==> src/rtl/serial_word_receiver_pkg.sv <==
// Shared types and constants for the serial word receiver.
// The optional parity feature is enabled with SERIAL_WORD_RECEIVER_PARITY_EN.
package serial_word_receiver_pkg;

    typedef enum logic [0:0] {
        IDLE  = 1'b0,
        SHIFT = 1'b1
    } state_t;

    localparam int   DEFAULT_WIDTH = 16;
    localparam logic DIR_LSB_FIRST = 1'b0;
    localparam logic DIR_MSB_FIRST = 1'b1;

    // Even-parity bit for a zero-extended word: 1 when the number of set bits is odd.
    function automatic logic even_parity(input logic [31:0] data);
        return ^data;
    endfunction

endpackage

==> src/rtl/serial_word_shifter.sv <==
// Direction-selectable shift register with a bit counter.
// Only the first WIDTH accepted bits of a frame are shifted in; any later bit is only counted.
module serial_word_shifter
    import serial_word_receiver_pkg::*;
#(
    parameter int WIDTH = DEFAULT_WIDTH,
    parameter int CNT_W = $clog2(WIDTH + 1)
) (
    input  logic             clk,
    input  logic             rst,
    input  logic             clear,
    input  logic             enable,
    input  logic             dir,
    input  logic             serial_in,
    output logic [WIDTH-1:0] data_word,
    output logic [CNT_W-1:0] bit_count
);

    logic [WIDTH-1:0] shift_reg_r;
    logic [WIDTH-1:0] shift_next_s;
    logic [CNT_W-1:0] cnt_r;
    logic [CNT_W-1:0] cnt_next_s;
    logic             in_data_s;

    function automatic logic [WIDTH-1:0] shift_one(input logic [WIDTH-1:0] cur,
                                                   input logic             d,
                                                   input logic             msb);
        if (msb == DIR_MSB_FIRST) begin
            return {cur[WIDTH-2:0], d};
        end else begin
            return {d, cur[WIDTH-1:1]};
        end
    endfunction

    // data_word is the data as it stands once this cycle's bit is taken, so the
    // top level can capture a completed word on the same edge the last bit arrives.
    assign in_data_s = (cnt_r < CNT_W'(WIDTH));
    assign data_word = in_data_s ? shift_one(shift_reg_r, serial_in, dir) : shift_reg_r;
    assign bit_count = cnt_r;

    // Next shift-register and counter values; clear with enable starts a new frame on this bit.
    always_comb begin
        shift_next_s = shift_reg_r;
        cnt_next_s   = cnt_r;
        if (clear) begin
            if (enable) begin
                shift_next_s = shift_one({WIDTH{1'b0}}, serial_in, dir);
                cnt_next_s   = CNT_W'(1);
            end else begin
                shift_next_s = {WIDTH{1'b0}};
                cnt_next_s   = {CNT_W{1'b0}};
            end
        end else if (enable) begin
            shift_next_s = data_word;
            cnt_next_s   = cnt_r + CNT_W'(1);
        end else begin
            shift_next_s = shift_reg_r;
            cnt_next_s   = cnt_r;
        end
    end

    // Shift register and counter state.
    always_ff @(posedge clk) begin
        if (rst) begin
            shift_reg_r <= {WIDTH{1'b0}};
            cnt_r       <= {CNT_W{1'b0}};
        end else begin
            shift_reg_r <= shift_next_s;
            cnt_r       <= cnt_next_s;
        end
    end

endmodule

==> src/rtl/serial_word_receiver.sv <==
// Serial-to-parallel receiver: frames a qualified bit stream into words with a valid/ready output.
// Define SERIAL_WORD_RECEIVER_PARITY_EN for a trailing even-parity bit and the parity_err output.
module serial_word_receiver
    import serial_word_receiver_pkg::*;
#(
    parameter int WIDTH = DEFAULT_WIDTH,
`ifdef SERIAL_WORD_RECEIVER_PARITY_EN
    parameter int CNT_W = $clog2(WIDTH + 2)
`else
    parameter int CNT_W = $clog2(WIDTH + 1)
`endif
) (
    input  logic             clk,
    input  logic             rst,
    input  logic             serial_in,
    input  logic             bit_valid,
    input  logic             start,
    input  logic             msb_first,
    output logic [WIDTH-1:0] word_out,
    output logic             word_valid,
    input  logic             word_ready,
    output logic             busy,
    output logic [CNT_W-1:0] bit_count,
    output logic             overrun
`ifdef SERIAL_WORD_RECEIVER_PARITY_EN
    ,
    output logic             parity_err
`endif
);

`ifdef SERIAL_WORD_RECEIVER_PARITY_EN
    localparam int FRAME_LEN = WIDTH + 1;
`else
    localparam int FRAME_LEN = WIDTH;
`endif
    localparam logic [CNT_W-1:0] LAST_IDX = CNT_W'(FRAME_LEN - 1);

    state_t           state_r;
    state_t           state_next_s;
    logic             dir_r;
    logic             dir_s;
    logic             clear_s;
    logic             enable_s;
    logic             done_s;
    logic [WIDTH-1:0] data_word_s;
    logic [CNT_W-1:0] bit_count_s;
    logic [WIDTH-1:0] word_out_r;
    logic             word_valid_r;
    logic             overrun_r;
`ifdef SERIAL_WORD_RECEIVER_PARITY_EN
    logic             parity_err_r;
`endif

    serial_word_shifter #(
        .WIDTH (WIDTH),
        .CNT_W (CNT_W)
    ) u_shifter (
        .clk       (clk),
        .rst       (rst),
        .clear     (clear_s),
        .enable    (enable_s),
        .dir       (dir_s),
        .serial_in (serial_in),
        .data_word (data_word_s),
        .bit_count (bit_count_s)
    );

    // Frame control: start (re)opens a frame from either state; the last bit closes it.
    always_comb begin
        state_next_s = state_r;
        dir_s        = dir_r;
        clear_s      = 1'b0;
        enable_s     = 1'b0;
        done_s       = 1'b0;
        if (start) begin
            state_next_s = SHIFT;
            dir_s        = msb_first;
            clear_s      = 1'b1;
            enable_s     = bit_valid;
        end else begin
            case (state_r)
                IDLE: begin
                    state_next_s = IDLE;
                end
                SHIFT: begin
                    if (bit_valid) begin
                        if (bit_count_s == LAST_IDX) begin
                            done_s       = 1'b1;
                            clear_s      = 1'b1;
                            state_next_s = IDLE;
                        end else begin
                            enable_s     = 1'b1;
                        end
                    end else begin
                        state_next_s = SHIFT;
                    end
                end
                default: begin
                    state_next_s = IDLE;
                end
            endcase
        end
    end

    // State, latched direction, output buffer and handshake.
    always_ff @(posedge clk) begin
        if (rst) begin
            state_r      <= IDLE;
            dir_r        <= DIR_MSB_FIRST;
            word_out_r   <= {WIDTH{1'b0}};
            word_valid_r <= 1'b0;
            overrun_r    <= 1'b0;
`ifdef SERIAL_WORD_RECEIVER_PARITY_EN
            parity_err_r <= 1'b0;
`endif
        end else begin
            state_r <= state_next_s;
            dir_r   <= dir_s;
            if (done_s && (!word_valid_r || word_ready)) begin
                word_out_r   <= data_word_s;
                word_valid_r <= 1'b1;
`ifdef SERIAL_WORD_RECEIVER_PARITY_EN
                // On the closing cycle serial_in carries the parity bit.
                parity_err_r <= even_parity(32'(data_word_s)) ^ serial_in;
`endif
            end else if (done_s) begin
                overrun_r <= 1'b1;
            end else if (word_valid_r && word_ready) begin
                word_valid_r <= 1'b0;
            end else begin
                word_valid_r <= word_valid_r;
            end
        end
    end

    assign word_out   = word_out_r;
    assign word_valid = word_valid_r;
    assign overrun    = overrun_r;
    assign busy       = (state_r == SHIFT);
    assign bit_count  = bit_count_s;
`ifdef SERIAL_WORD_RECEIVER_PARITY_EN
    assign parity_err = parity_err_r;
`endif

endmodule

==> config.mk <==
export PLATFORM = asap7
export DESIGN_NAME = serial_word_receiver
export DESIGN_NICKNAME = d
export VERILOG_FILES = /design/src/rtl/serial_word_receiver_pkg.sv /design/src/rtl/serial_word_shifter.sv /design/src/rtl/serial_word_receiver.sv
export SDC_FILE = /design/constraint.sdc
export NUM_CORES = 1
export LEC_CHECK = 0
export BUFFER_PORTS_ARGS = -buffer_cell BUFx2_ASAP7_75t_R
export CORE_ASPECT_RATIO = 1.2
export CORE_MARGIN = 1
export CORE_UTILIZATION = 23
export CORNER = TC
export CTS_BUF_LIST = BUFx4_ASAP7_75t_R BUFx8_ASAP7_75t_R
export DETAILED_ROUTE_END_ITERATION = 16
export GPL_TIMING_DRIVEN = 1
export SLEW_MARGIN = 20
export SYNTH_ARGS = -nofsm -noshare
export SYNTH_HDL_FRONTEND = slang
export SYNTH_SLANG_ARGS = --single-unit
==> constraint.sdc <==
# times in ps, capacitances in fF
create_clock -name clk -period 280 [get_ports clk]
set_clock_uncertainty 10 [all_clocks]
set_input_delay 28 -clock clk [delete_from_list [all_inputs] [get_ports clk]]
set_output_delay 28 -clock clk [all_outputs]
set_load 0.5 [all_outputs]
# Word level (Yosys, flattened, before mapping)
# Cells that the tools add are included.
dict set report classes {
  n_addsub 1
  order_cmp 1
  eq_ne 2
  mux 25
  n_bitwise 2
  reduce_logical 8
}
# operator n
set ops {}
lappend ops {{two-way mux 16 bit} 6}
lappend ops {{two-way mux 1 bit} 16}
lappend ops {{two-way mux 5 bit} 2}
lappend ops {{adder 5 x 1 -> 5 bit (second input constant)} 1}
lappend ops {{equality test 5 x 4 -> 1 bit (second input constant)} 1}
lappend ops {{less-than comparator 5 bit (second input constant)} 1}
lappend ops {{AND reduction 2 bit} 2}
lappend ops {{nonzero test 2 bit} 2}
lappend ops {{logical AND 1 bit} 2}
lappend ops {{!= test 2 x 1 -> 1 bit (second input constant)} 1}
lappend ops {{inverter 1 bit} 2}
lappend ops {{case mux 1 bit (2 select lines)} 1}
lappend ops {{zero test 1 bit} 1}
lappend ops {{logical OR 1 bit} 1}
dict set report totals {
  regBits 41
  inputBits 7
  out_inout_bits 24
  word_cells 46
}

# Depth between registers and ports, before layout
# Gate-level depths: netlist (run 1).
dict set report depth {
  ltp_word 8
  ltp_mapped 7
  depth_no_buf 5
}

# Hierarchy
# From an unflattened synthesis (run 1), not the netlist that was laid out.
dict set report unflattened {
  hier_cells 264
  hier_area_um2 32.295
}
# mod instances cells_each area_each_um2 seq_area_each_um2
set by_module_without_submodules {}
lappend by_module_without_submodules {serial_word_shifter 1 159 18.837 6.124}
lappend by_module_without_submodules {serial_word_receiver 1 105 13.457 5.832}

# Worst setup path before layout (run 1)
# Ideal clock, no wire load.
dict set report synth_timing {
  path_kind {register -> register}
  from {reg u_shifter.cnt_r[0], in the netlist u_shifter.bit_count[0]}
  to {reg word_out_r[12], in the netlist word_out[12]}
  setup_ps 20.1
  t_arrival_ps 276.2
  required_ps 249.9
  path_slack_ps -26.3
  path_stages_with_launch 7
  path_buffers 1
  synth_period_minus_slack_ps 306.3
  cell_sequence {DFFHQNx1 > OR3x2 > OR3x1 > OR5x1 > BUFx3 > NAND2x1 > OA211x2}
}
dict set report synth_via {
  elab_chain_cells 6
  elab_cells_between_ends 8
  classes_between {order compare: 1; eq/ne: 1; mux: 5; reduce/logical: 1}
}
# item line_no
set synth_lines {}
lappend synth_lines {{from (decl)} serial_word_shifter.sv:21} ;# logic [CNT_W-1:0] cnt_r;
lappend synth_lines {{from (signal assigned)} serial_word_shifter.sv:66} ;# cnt_r <= {CNT_W{1'b0}};
lappend synth_lines {{from (signal assigned)} serial_word_shifter.sv:69} ;# cnt_r <= cnt_next_s;
lappend synth_lines {{equality test 5 x 4 -> 1 bit} serial_word_receiver.sv:87} ;# if (bit_count_s == LAST_IDX) begin
lappend synth_lines {{two-way mux 1 bit} serial_word_receiver.sv:87}
lappend synth_lines {{two-way mux 1 bit} serial_word_receiver.sv:86} ;# if (bit_valid) begin
lappend synth_lines {{two-way mux 1 bit} serial_word_receiver.sv:81} ;# case (state_r)
lappend synth_lines {{two-way mux 1 bit} serial_word_receiver.sv:75} ;# if (start) begin
lappend synth_lines {{logical AND 1 bit} serial_word_receiver.sv:119} ;# if (done_s && (!word_valid_r || word_ready)) begin
lappend synth_lines {{to (signal assigned)} serial_word_receiver.sv:110} ;# word_out_r <= {WIDTH{1'b0}};
lappend synth_lines {{to (signal assigned)} serial_word_receiver.sv:120} ;# word_out_r <= data_word_s;
lappend synth_lines {{to (decl)} serial_word_receiver.sv:47} ;# logic [WIDTH-1:0] word_out_r;
# Several ways; a longest one is shown, not always the timed one.
# A chain may end at the register's enable or synchronous reset.

# Worst setup path in the final report (run 1)
dict set report layout_timing {
  from {reg u_shifter.cnt_r[2], in the netlist u_shifter.bit_count[2]}
  to {reg word_out_r[5], in the netlist word_out[5]}
}
# Same word-level chain as after synthesis.

==> results of run 1 <==
[cell usage in the layout (no fill, tap or decap), drive strengths merged, types with 6 or more instances in the layout]
cell type,count
BUF,59
DFFHQN,41
INV,31
AO21,28
AND2,23
AND3,18
NAND2,17
OA211,16
NOR2,15
AOI211,8
AOI21,8
OAI22,8
OA21,6
[flip-flops by register name (all words and copies together), names as in the netlist]
register and cells:
overrun 1, busy 1, dir_r 1, word_valid 1
u_shifter.shift_reg_r 16, u_shifter.bit_count 5, word_out 16
[repair_timing]
action | CTS | global route
gates cloned | 0 | 0
setup buffers | 0 | 2
pin swaps | 0 | 5
endpoints found under the hold margin | 9 | 0
setup endpoints to repair | 1 | 23
hold buffers | 5 | 0
[stage by stage]
stage / std cells / setup TNS [ps] / power [mW]
3_3_place_gp: 379 / 0 / 0.2391
3_5_place_dp: 379 / -0.1193 / 0.2391
5_1_grt: 394 / -116.0 / 0.3471
4_1_cts: 392 / 0 / 0.3373
6_report: 394 / -5.441 / 0.3351
2_1_floorplan: 256 / -274.8 / 0.2300
[cell families after synthesis]
| logic type | count (synthesis) |
|---|---|
| AND/OR/NAND/NOR | 88 |
| flip-flops | 41 |
| buffers and inverters | 46 |
| AO/OA/AOI/OAI | 81 |
[power by group through the flow]
| stage | Clock (mW) | Combinational [mW] | Sequential, mW |
|---|---|---|---|
| after floorplan | 0 | 0.0433 | 0.187 |
| after global placement | 0 | 0.0522 | 0.187 |
| after detailed placement | 0 | 0.0522 | 0.187 |
| after CTS | 0.104 | 0.0535 | 0.179 |
| after global routing | 0.111 | 0.0570 | 0.180 |
| final | 0.101 | 0.0542 | 0.179 |
[routing by layer]
layer | up-vias | track usage (%)
M4 | 21 | 1.423
M2 | 1238 | 9.229
M1 | 964 | -
M7 | - | 0
M3 | 86 | 8.731
M5 | 0 | 1.139
M6 | 0 | 0
[area by class of cell]
| type | count | share of cell area (%) |
|---|---|---|
| clock inverter | 3 | 0.6836 |
| sequential | 41 | 31.14 |
| multi-input combinational | 169 | 45.08 |
| timing repair buffer | 54 | 11.43 |
| clock buffer | 5 | 1.329 |
| tap | 94 | 7.140 |
| inverter | 28 | 3.190 |
[worst max path at each step]
stage / from / endpoint / slack (ps) / cells after the start
after global placement: u_shifter.bit_count[2] / word_out[9] / 2 / 6
after global routing: u_shifter.bit_count[0] / word_out[10] / -9 / 6
final: u_shifter.bit_count[2] / word_out[5] / -1 / 6
after detailed placement: u_shifter.bit_count[0] / word_out[10] / -0.1 / 6
after CTS: u_shifter.bit_count[2] / u_shifter.shift_reg_r[10] / 0.1 / 7
after floorplan: u_shifter.bit_count[0] / word_out[12] / -22 / 6
[worst max-delay path: stages, from the launching register on]
cell                  delay, ps
DFFHQNx1_ASAP7_75t_R         57
OR3x2_ASAP7_75t_R            38
OR3x1_ASAP7_75t_R            35
OR5x1_ASAP7_75t_R            56
BUFx6f_ASAP7_75t_R           28
AND2x2_ASAP7_75t_R           25
AOI211x1_ASAP7_75t_R         13
==> implementation parameters, run 1 <==
Parameter                              Value

Outcome
  Status ... complete, but fails checks
  Violated checks ... negative setup slack

Critical path
  Category of the most critical setup path ... register to register
  Arrival time of data at the critical path endpoint ... 316 ps
  Capturing point of the worst reg2reg path ... word_out[5]
  Biggest fanout along the worst timing path ... 16
  Kind of end point of the critical path ... register
  R2r worst-path depth ... 6
  Element type at the critical path start ... register
  Required time at the worst-slack endpoint ... 315 ps
  Worst reg2reg setup slack ... -1 ps
  Startpoint of the worst register-to-register path ... u_shifter.bit_count[2]

Place
  Quantity of I/O buffers inserted on ports ... 30
  Worst-case setup slack after placement ... -0.1193 ps
  Total placed instance area ... 37.08 sq um
  Weighted congestion reported at the end of routability-driven placement ... 0.5261
  HPWL reported at the end of detailed placement ... 485.8 um

Timing
  Number of endpoints with negative hold slack in the final report ... 0
  Worst setup slack after layout ... -1.177 ps
  Relative slew slack ... 65.89%
  Maximum operating frequency ... 3556 MHz
  Setup violation total in the final timing report ... 7
  Setup repair after global routing missed its margin ... true
  Max Transition Viols Final ... 0
  Final worst path period share ... 100.4%
  Crit path time final ... 281.2 ps
  Hold slack ... 1.458 ps
  Transition time of the tightest slew-check pin ... 109.1 ps

Layout
  FF+latch area ... 11.96 sq um
  Post-layout instance area ... 38.39 sq um
  Synth-to-Final Area Change ... 20.34%
  Fillers ... 667
  Combined area of the multi-input logic cells ... 17.31 sq um
  Post-Route Utilization ... 28.29%
  Antenna diodes ... 0
  Number of nets in the layout ... 306
  Fraction of final layout cells with drive strength greater than 1 ... 37.33%

Drt
  Vias ... 2,309
  WL M3 ... 325 um
  Vias/cell ... 5.860
  Wire length reported by the detailed router ... 648 um
  Routed wire per std cell ... 1.645 um
  Number of nets with antenna violations after detailed routing ... 0
  Detailed router's first-iteration violation count ... 69
  DRC Markers ... 0
  First drt pass iteration count ... 4
  Routed wire length on M4 ... 41 um
  Max Used Layer ... M5
  M2 layer wirelength in the final routing ... 265 um

Synthesis
  Post-synthesis compound-gate area fraction ... 29.66%
  Largest area contributor in the netlist ... DFFHQNx1_ASAP7_75t_R
  Fraction of post-synthesis cell area in the top cell type by area ... 37.48%
  Arithmetic-cell share of the synthesized area counting full adders, half adders and majority gates ... 0%
  Count of warnings emitted by yosys ... 1
  Post-Syn Nets ... 263
  Top area cells in the synthesized netlist ... DFFHQNx1_ASAP7_75t_R, AO21x1_ASAP7_75t_R, AND2x2_ASAP7_75t_R, OA211x2_ASAP7_75t_R, AND3x1_ASAP7_75t_R
  Most instantiated library cell after synthesis ... DFFHQNx1_ASAP7_75t_R
  Simple-gate portion of the synthesized area ... 24.59%
  Mean post-synth cell area ... 0.1246 sq um
  Yosys cell types ... 25
  Combinational family with the most area after synthesis ... compound AO/OA/AOI/OAI gates
  Post-synthesis sequential area ratio ... 37.48%
  Dominant synthesized flop cell ... DFFHQNx1_ASAP7_75t_R
  Post-synthesis xor/xnor area fraction ... 0%
  Count of mapped cells out of synthesis ... 256
  Yosys reg bits ... 41
  Post-synth top cells ... DFFHQNx1_ASAP7_75t_R, AO21x1_ASAP7_75t_R, INVx1_ASAP7_75t_R
  Proportion of register bits with asynchronous set or reset after synthesis ... 0%
  Combined area of all synthesized cells ... 31.90 sq um

Global route
  Via count of the first global-routing pass ... 2,214
  Remaining global-route overflow ... 0
  Combined global-route utilization of all metal layers ... 4.237%
  Global-route wire length before repair ... 1058 um
  Maximum number of pins on one net before global-route repair ... 25

Power
  Leakage power total ... 34.36 nW
  Net switching power ... 0.09599 mW
  Switching power share of the total ... 28.65%
  Total power divided by cell area ... 8728 nW/um^2
  Clock power frac ... 30.3%
  Worst ir drop on vdd ... 1.950 mV
  Sequential group share of total power ... 53.5%
  Combinational fraction of design power ... 16.2%
  Internal portion of total power ... 0.2391 mW

Min path
  Hold Startpoint ... rst
  Worst hold path cell count ... 3
  Hold Path Sink ... u_shifter.shift_reg_r[15]
  Worst min path class ... input port to register

CTS
  Clock sinks ... 41
  CTS Root Cell ... BUFx4_ASAP7_75t_R
  # resized after CTS ... 0
  Clock Path Buffers ... 2
  Clock slew at the register clock pins of the worst setup and hold paths ... 26 ps
  Number of buffers added by the clock tree synthesis step ... 5
  Clock latency at the later pin of the worst-skew pair ... 58 ps
  Max H-tree Level ... 2
  TritonCTS clock tree ... built

Floorplan
  Number of top-level pins ... 31
  Area of the die ... 190.0 sq um
  Site Rows ... 47
  Core Region ... 135.7 sq um
  Die Width ... 12.75 um
  Chip height ... 14.90 um
  Starting utilization of the core area ... 23.51%

Job
  Max Cap Viol ... 0
No activity file was read; power rests on OpenSTA's default activity.
==> inputs of run 2 (changes only) <==
Settings changed: GPL_TIMING_DRIVEN 1 to 0.
==> run 2 against run 1 <==
Against the previous run: the flow still finishes with violations (negative setup slack); critical path depth is the same; sequential cell count did not move; sequential share of layout area is 0.75 points lower; clock power up 6%; total power is 1.7% higher; register-to-register slack lost 17 ps; first-iteration DRC count is 38% lower; via count increased by 2.2%; critical endpoint is now word_out[13]; count of clock-buffer cells in the layout is 1 higher; highest routed layer unchanged; sequential power is essentially flat; core utilization rose by 0.70 points.
==> implementation parameters, run 2 (synthesis gave the netlist of run 1 again) <==
Parameter                              Value

Timing
  Max Transition Viols Final ... 0 (unchanged)
  Worst setup slack after layout ... -17.81 ps (-16.63 ps)
  Relative slew slack ... 81.12% (+15 points)
  Final worst path period share ... 106.4% (+5.9 points)
  Setup repair after global routing missed its margin ... true
  Setup violation total in the final timing report ... 15 (+8)
  Number of endpoints with negative hold slack in the final report ... 0 (unchanged)
  Maximum operating frequency ... 3358 MHz (-5.6%)
  Hold slack ... 4.079 ps (+2.620 ps)
  Transition time of the tightest slew-check pin ... 60.41 ps (-48.73 ps)
  Total negative slack for setup checks ... -226.0 ps (-220.6 ps)
  Crit path time final ... 297.8 ps (+16.63 ps)

Layout
  Antenna diodes ... 0 (unchanged)
  Most common cell after layout, fill and taps aside ... BUFx2_ASAP7_75t_R
  Fraction of final layout cells with drive strength greater than 1 ... 39.74% (+2.4 points)
  Post-Route Utilization ... 28.99% (+0.70 points)
  Final Instance Count excl. Fillers ... 401 (+1.8%)
  Number of nets in the layout ... 313 (+2.3%)
  Most frequent cells in the layout ... BUFx2_ASAP7_75t_R, DFFHQNx1_ASAP7_75t_R, AO21x1_ASAP7_75t_R
  Post-layout instance area ... 39.34 sq um (+2.5%)
  Synth-to-Final Area Change ... 23.31%

Critical path
  Kind of end point of the critical path ... register
  Required time at the worst-slack endpoint ... 315 ps (about the same)
  Element type at the critical path start ... register
  Category of the most critical setup path ... register to register
  Biggest fanout along the worst timing path ... 7 (-9)
  Startpoint of the worst register-to-register path ... u_shifter.bit_count[0]
  Arrival time of data at the critical path endpoint ... 333 ps (+17 ps)
  Worst reg2reg setup slack ... -18 ps (-17 ps)
  Critical path startpoint ... u_shifter.bit_count[0]

Place
  Number of placed instances, taps included ... 379 (unchanged)
  Worst-case setup slack after placement ... -44.87 ps (-44.75 ps)
  Quantity of I/O buffers inserted on ports ... 29 (-3.3%)
  Total placed instance area ... 36.89 sq um (-0.51%)
  HPWL reported at the end of detailed placement ... 489.9 um (+0.84%)
  Weighted congestion reported at the end of routability-driven placement ... 0.5392 (+2.5%)

CTS
  Clock slew at the register clock pins of the worst setup and hold paths ... 25 ps (about the same)
  Clock Path Buffers ... 2 (unchanged)
  Clock sinks ... 41 (unchanged)
  Max H-tree Level ... 2 (unchanged)
  TritonCTS clock tree ... built
  CTS Root Cell ... BUFx4_ASAP7_75t_R
  Number of buffers added by the clock tree synthesis step ... 5 (unchanged)
  Clock latency at the later pin of the worst-skew pair ... 56 ps (about the same)

Drt
  Wire length reported by the detailed router ... 673 um (+3.9%)
  First drt pass iteration count ... 4 (unchanged)
  Routed wire per std cell ... 1.678 um (+2.0%)
  Detailed router's first-iteration violation count ... 43 (-38%)
  Vias/cell ... 5.885 (+0.42%)
  Number of nets with antenna violations after detailed routing ... 0 (unchanged)
  DRC Markers ... 0 (unchanged)
  Vias ... 2,360 (+2.2%)

Min path
  Worst min path class ... input port to register
  Hold Startpoint ... bit_valid

Power
  Total power divided by cell area ... 8661 nW/um^2 (-0.77%)
  Total power of the final layout ... 0.3407 mW (+1.7%)
  Worst ir drop on vdd ... 2.660 mV (+36%)
  Leakage power total ... 36.49 nW (+6.2%)

Outcome
  Status ... complete, but fails checks
  Violated checks ... negative setup slack

Floorplan
  Site Rows ... 47 (unchanged)
  Starting utilization of the core area ... 23.51% (unchanged)
  Area of the die ... 190.0 sq um (unchanged)
  Number of top-level pins ... 31 (unchanged)
  Chip height ... 14.90 um (unchanged)
  Core Region ... 135.7 sq um (unchanged)
  Die Width ... 12.75 um (unchanged)

Job
  Max Cap Viol ... 0 (unchanged)

Global route
  Combined global-route utilization of all metal layers ... 4.292% (+0.055 points)
  Remaining global-route overflow ... 0 (unchanged)
  Maximum number of pins on one net before global-route repair ... 14 (-44%)
  Via count of the first global-routing pass ... 2,236 (+0.99%)
  Global-route wire length before repair ... 1083 um (+2.4%)
run 2: cell count changes in the layout (fill, tap and decap cells not counted), sizes merged:
cell and change:
BUF +8, INV -1
run 2: worst paths after layout:
path                                    to  cells past startpoint
setup / recovery              word_out[13]                      6
hold / removal      u_shifter.bit_count[0]                      3
setup reg to reg              word_out[13]                      6
hold reg to reg   u_shifter.shift_reg_r[5]                      1
run 2: repair_timing:
| action | in CTS | in global routing |
|---|---|---|
| gates resized for setup | 6 | 5 |
| hold buffers | 2 | 0 |
| cloned | 2 | 0 |
| setup buffers | 7 | 3 |
| endpoints found under the setup margin | 26 | 26 |
| endpoints found under the hold margin | 3 | 0 |
| pin swaps | 8 | 1 |
run 2: power breakdown:
group          internal (mW)  switching, mW
Clock                 0.0475         0.0595
Sequential             0.176        0.00358
Combinational         0.0252         0.0291
Total                  0.249         0.0921
run 2: layer usage:
metal / vias up / wire length (um) / track usage [%]
M1: 978 / - / -
M2: 1251 / 269 / 9.917
M3: 113 / 331 / 8.574
M4: 18 / 55 / 1.361
M5: 0 / 15 / 0.9699
M6: 0 / 0 / 0
M7: - / 0 / 0
run 2: area by class of cell:
cell class / instances / area (sq um)
inverter: 28 / 1.254
sequential: 41 / 11.96
buffer: 18 / 1.691
multi-input combinational: 169 / 17.50
clock inverter: 2 / 0.1604
fill: 643 / 96.34
tap: 94 / 2.741
clock buffer: 6 / 0.6853
timing repair buffer: 43 / 3.353
run 2: critical path, stage by stage (launching register included):
cell and delay, ps:
DFFHQNx1_ASAP7_75t_R 57, OR3x2_ASAP7_75t_R 38, OR3x1_ASAP7_75t_R 36, OR5x2_ASAP7_75t_R 74
BUFx6f_ASAP7_75t_R 30, NAND2x1_ASAP7_75t_R 10, OA211x2_ASAP7_75t_R 27
==> inputs of run 3 (changes only) <==
Settings changed: SYNTH_HIERARCHICAL set to 1, SYNTH_MINIMUM_KEEP_SIZE set to 0.
==> run 3 against run 2 <==
Against the previous run: the run still ends with negative setup slack unresolved; non-clock buffer count is 6 higher; sequential power barely moved; total power up 8.7%; highest routed layer unchanged; count of clock-buffer cells in the layout is 1 higher; final area rose by 5.2%; fmax decreased by 9.8%; clock power grew 7%; first-iteration DRC count shrank 4.7%; register-to-register slack lost 32 ps; hold slack worse by 2.7 ps.
==> implementation parameters, run 3 <==
Parameter                              Value

Critical path
  Kind of end point of the critical path ... register
  Element type at the critical path start ... register
  Arrival time of data at the critical path endpoint ... 377 ps (+45 ps)
  Required time at the worst-slack endpoint ... 327 ps (+12 ps)
  Biggest fanout along the worst timing path ... 7 (unchanged)
  Category of the most critical setup path ... register to register

Power
  Worst ir drop on vdd ... 2.329 mV (-12%)
  Combinational fraction of design power ... 20.6% (+4.7 points)
  Leakage power total ... 42.08 nW (+15%)
  Total power divided by cell area ... 8949 nW/um^2 (+3.3%)
  Internal portion of total power ... 0.2762 mW (+11%)
  Sequential group share of total power ... 48.6% (-4.1 points)
  Clock power frac ... 30.8% (-0.6 points)
  Net switching power ... 0.09415 mW (+2.2%)
  Switching power share of the total ... 25.42% (-1.6 points)

Layout
  Most frequent cells in the layout ... INVx1_ASAP7_75t_R, DFFHQNx1_ASAP7_75t_R, BUFx2_ASAP7_75t_R
  Fillers ... 628 (-2.3%)
  FF+latch area ... 11.96 sq um (unchanged)
  Number of nets in the layout ... 327 (+4.5%)
  Fraction of final layout cells with drive strength greater than 1 ... 52.65% (+13 points)
  Synth-to-Final Area Change ... 28.17%
  Post-Route Utilization ... 30.35% (+1.4 points)
  Combined area of the multi-input logic cells ... 16.40 sq um (-6.2%)
  Antenna diodes ... 0 (unchanged)
  Most common cell after layout, fill and taps aside ... INVx1_ASAP7_75t_R

Timing
  Worst setup slack after layout ... -50.09 ps (-32.27 ps)
  Total negative slack for setup checks ... -967.5 ps (-741.4 ps)
  Number of endpoints with negative hold slack in the final report ... 0 (unchanged)
  Crit path time final ... 330.1 ps (+32.27 ps)
  Hold slack ... 1.351 ps (-2.728 ps)
  Setup repair after global routing missed its margin ... true
  Setup violation total in the final timing report ... 37 (+22)
  Final worst path period share ... 117.9% (+12 points)
  Max Transition Viols Final ... 0 (unchanged)
  Relative slew slack ... 83.29% (+2.2 points)
  Maximum operating frequency ... 3030 MHz (-9.8%)
  Transition time of the tightest slew-check pin ... 53.47 ps (-6.940 ps)

Floorplan
  Area of the die ... 192.0 sq um (+1.1%)
  Starting utilization of the core area ... 23.68% (+0.17 points)
  Number of top-level pins ... 31 (unchanged)
  Core Region ... 136.4 sq um (+0.51%)
  Site Rows ... 47 (unchanged)
  Chip height ... 14.98 um (+0.54%)
  Die Width ... 12.82 um (+0.53%)

Drt
  Vias ... 2,490 (+5.5%)
  Detailed router's first-iteration violation count ... 41 (-4.7%)
  First drt pass iteration count ... 3 (-1)
  Vias/cell ... 6.000 (+1.9%)
  Wire length reported by the detailed router ... 725 um (+7.7%)
  DRC Markers ... 0 (unchanged)
  Routed wire per std cell ... 1.747 um (+4.1%)
  Number of nets with antenna violations after detailed routing ... 0 (unchanged)

Global route
  Via count of the first global-routing pass ... 2,427 (+8.5%)
  Global-route wire length before repair ... 1155 um (+6.6%)
  Combined global-route utilization of all metal layers ... 4.663% (+0.37 points)
  Remaining global-route overflow ... 0 (unchanged)
  Maximum number of pins on one net before global-route repair ... 13 (-1)

Min path
  Worst min path class ... input port to register

Synthesis
  Proportion of register bits with asynchronous set or reset after synthesis ... 0% (unchanged)
  Post-Syn Nets ... 271 (+3.0%)
  Yosys cell types ... 28 (+12%)
  Count of warnings emitted by yosys ... 33 (+32)
  Dominant synthesized flop cell ... DFFHQNx1_ASAP7_75t_R
  Most instantiated library cell after synthesis ... INVx1_ASAP7_75t_R
  Simple-gate portion of the synthesized area ... 19.23% (-5.4 points)
  Largest area contributor in the netlist ... DFFHQNx1_ASAP7_75t_R
  Combinational family with the most area after synthesis ... compound AO/OA/AOI/OAI gates
  Mean post-synth cell area ... 0.1223 sq um (-1.8%)
  Top area cells in the synthesized netlist ... DFFHQNx1_ASAP7_75t_R, OA211x2_ASAP7_75t_R, OA21x2_ASAP7_75t_R, INVx1_ASAP7_75t_R, OR4x1_ASAP7_75t_R
  Post-synthesis sequential area ratio ... 37.02% (-0.46 points)
  Post-synthesis xor/xnor area fraction ... 0.9932% (+0.99 points)
  Arithmetic-cell share of the synthesized area counting full adders, half adders and majority gates ... 0% (unchanged)
  Fraction of post-synthesis cell area in the top cell type by area ... 37.02% (-0.46 points)
  Combined area of all synthesized cells ... 32.30 sq um (+1.2%)
  Post-synthesis compound-gate area fraction ... 29.62% (-0.046 points)
  Count of mapped cells out of synthesis ... 264 (+3.1%)
  Post-synth top cells ... INVx1_ASAP7_75t_R, DFFHQNx1_ASAP7_75t_R, OA21x2_ASAP7_75t_R
  Yosys reg bits ... 41 (unchanged)

CTS
  Number of buffers added by the clock tree synthesis step ... 5 (unchanged)
  Max H-tree Level ... 2 (unchanged)
  Clock latency at the later pin of the worst-skew pair ... 57 ps (about the same)
  TritonCTS clock tree ... built
  Clock slew at the register clock pins of the worst setup and hold paths ... 24 ps (about the same)
  Clock sinks ... 41 (unchanged)
  Clock Path Buffers ... 2 (unchanged)
  CTS Root Cell ... BUFx4_ASAP7_75t_R

Place
  HPWL reported at the end of detailed placement ... 530.2 um (+8.2%)
  Weighted congestion reported at the end of routability-driven placement ... 0.5395 (about the same)
  Quantity of I/O buffers inserted on ports ... 30 (+3.4%)

Outcome
  Status ... complete, but fails checks
  Violated checks ... negative setup slack

Job
  Max Cap Viol ... 0 (unchanged)
[run 3: cell count changes after synthesis, sizes merged, moves of 14 or more]
cell,previous run,this run
AND3,18,2
OA21,6,33
OA211,16,31
AND2,23,6
INV,28,49
OR4,3,17
[run 3: through the flow]
stage / instance area [sq um] / std cells / setup WS [ps] / power (mW)
final: 41.39 / 415 / -50.09 / 0.3704
after global placement: 37.70 / 388 / -97.01 / 0.2518
after global routing: 41.39 / 415 / -58.58 / 0.3799
after CTS: 41.26 / 414 / -52.16 / 0.3721
after floorplan: 32.78 / 264 / -60.74 / 0.2421
after detailed placement: 37.70 / 388 / -95.55 / 0.2519
[run 3: what timing repair did]
action / 4_1_cts / 5_1_grt
hold buffers: 2 / 0
gates cloned: 2 / 0
pin swaps: 10 / 5
resized for setup: 20 / 3
endpoints found under the setup margin: 37 / 37
setup buffers: 15 / 2
hold endpoints to repair: 5 / 0
[run 3: area by class of cell]
type,instances,area share [%]
sequential,41,28.88
clock buffer,7,2.078
tap,94,6.622
inverter,49,5.636
multi-input combinational,156,39.63
clock inverter,1,0.1409
timing repair buffer,50,10.36
buffer,17,6.657
[run 3: cells by family (layout without fill, tap and decap cells)]
kind of cell / after synthesis / in the layout
compound gates: 90 / 90
buf+inv: 67 / 124
simple gates: 64 / 64
xor+xnor: 2 / 2
flops: 41 / 41
[run 3: path summary, 6_finish.rpt]
kind / to / slack (ps) / start / cells past startpoint
setup / recovery: u_shifter/bit_count[2] / -50 / u_shifter/bit_count[4] / 12
hold / removal: u_shifter/bit_count[0] / 1 / rst / 3
setup reg to reg: u_shifter/bit_count[2] / -50 / u_shifter/bit_count[4] / 12
hold reg to reg: overrun / 57 / overrun / 2
[run 3: per-layer routing]
metal  wire length (um)  GRT usage (%)  up-vias
M2                  262          8.917     1351
M7                    0              0        -
M5                   28          1.729        0
M1                    -              -     1012
M6                    0              0        0
M3                  396          10.58      102
M4                   37          1.141       25
[run 3: power by group through the flow]
stage          Sequential [mW]  Clock, mW  Combinational [mW]
2_1_floorplan            0.187          0              0.0553
3_5_place_dp             0.187          0              0.0647
5_1_grt                  0.180      0.120              0.0796
6_report                 0.180      0.114              0.0765
3_3_place_gp             0.187          0              0.0647
4_1_cts                  0.180      0.117              0.0755
[run 3: critical path, stage by stage (launching register included)]
cell                  delay (ps)
DFFHQNx1_ASAP7_75t_R          61
BUFx6f_ASAP7_75t_R            24
INVx6_ASAP7_75t_R              8
BUFx12f_ASAP7_75t_R           17
OR4x1_ASAP7_75t_R             39
BUFx6f_ASAP7_75t_R            22
AO21x1_ASAP7_75t_R            21
AND2x4_ASAP7_75t_R            22
BUFx12f_ASAP7_75t_R           20
INVx6_ASAP7_75t_R              9
OR3x1_ASAP7_75t_R             19
XNOR2x2_ASAP7_75t_R           36
AND2x2_ASAP7_75t_R            19
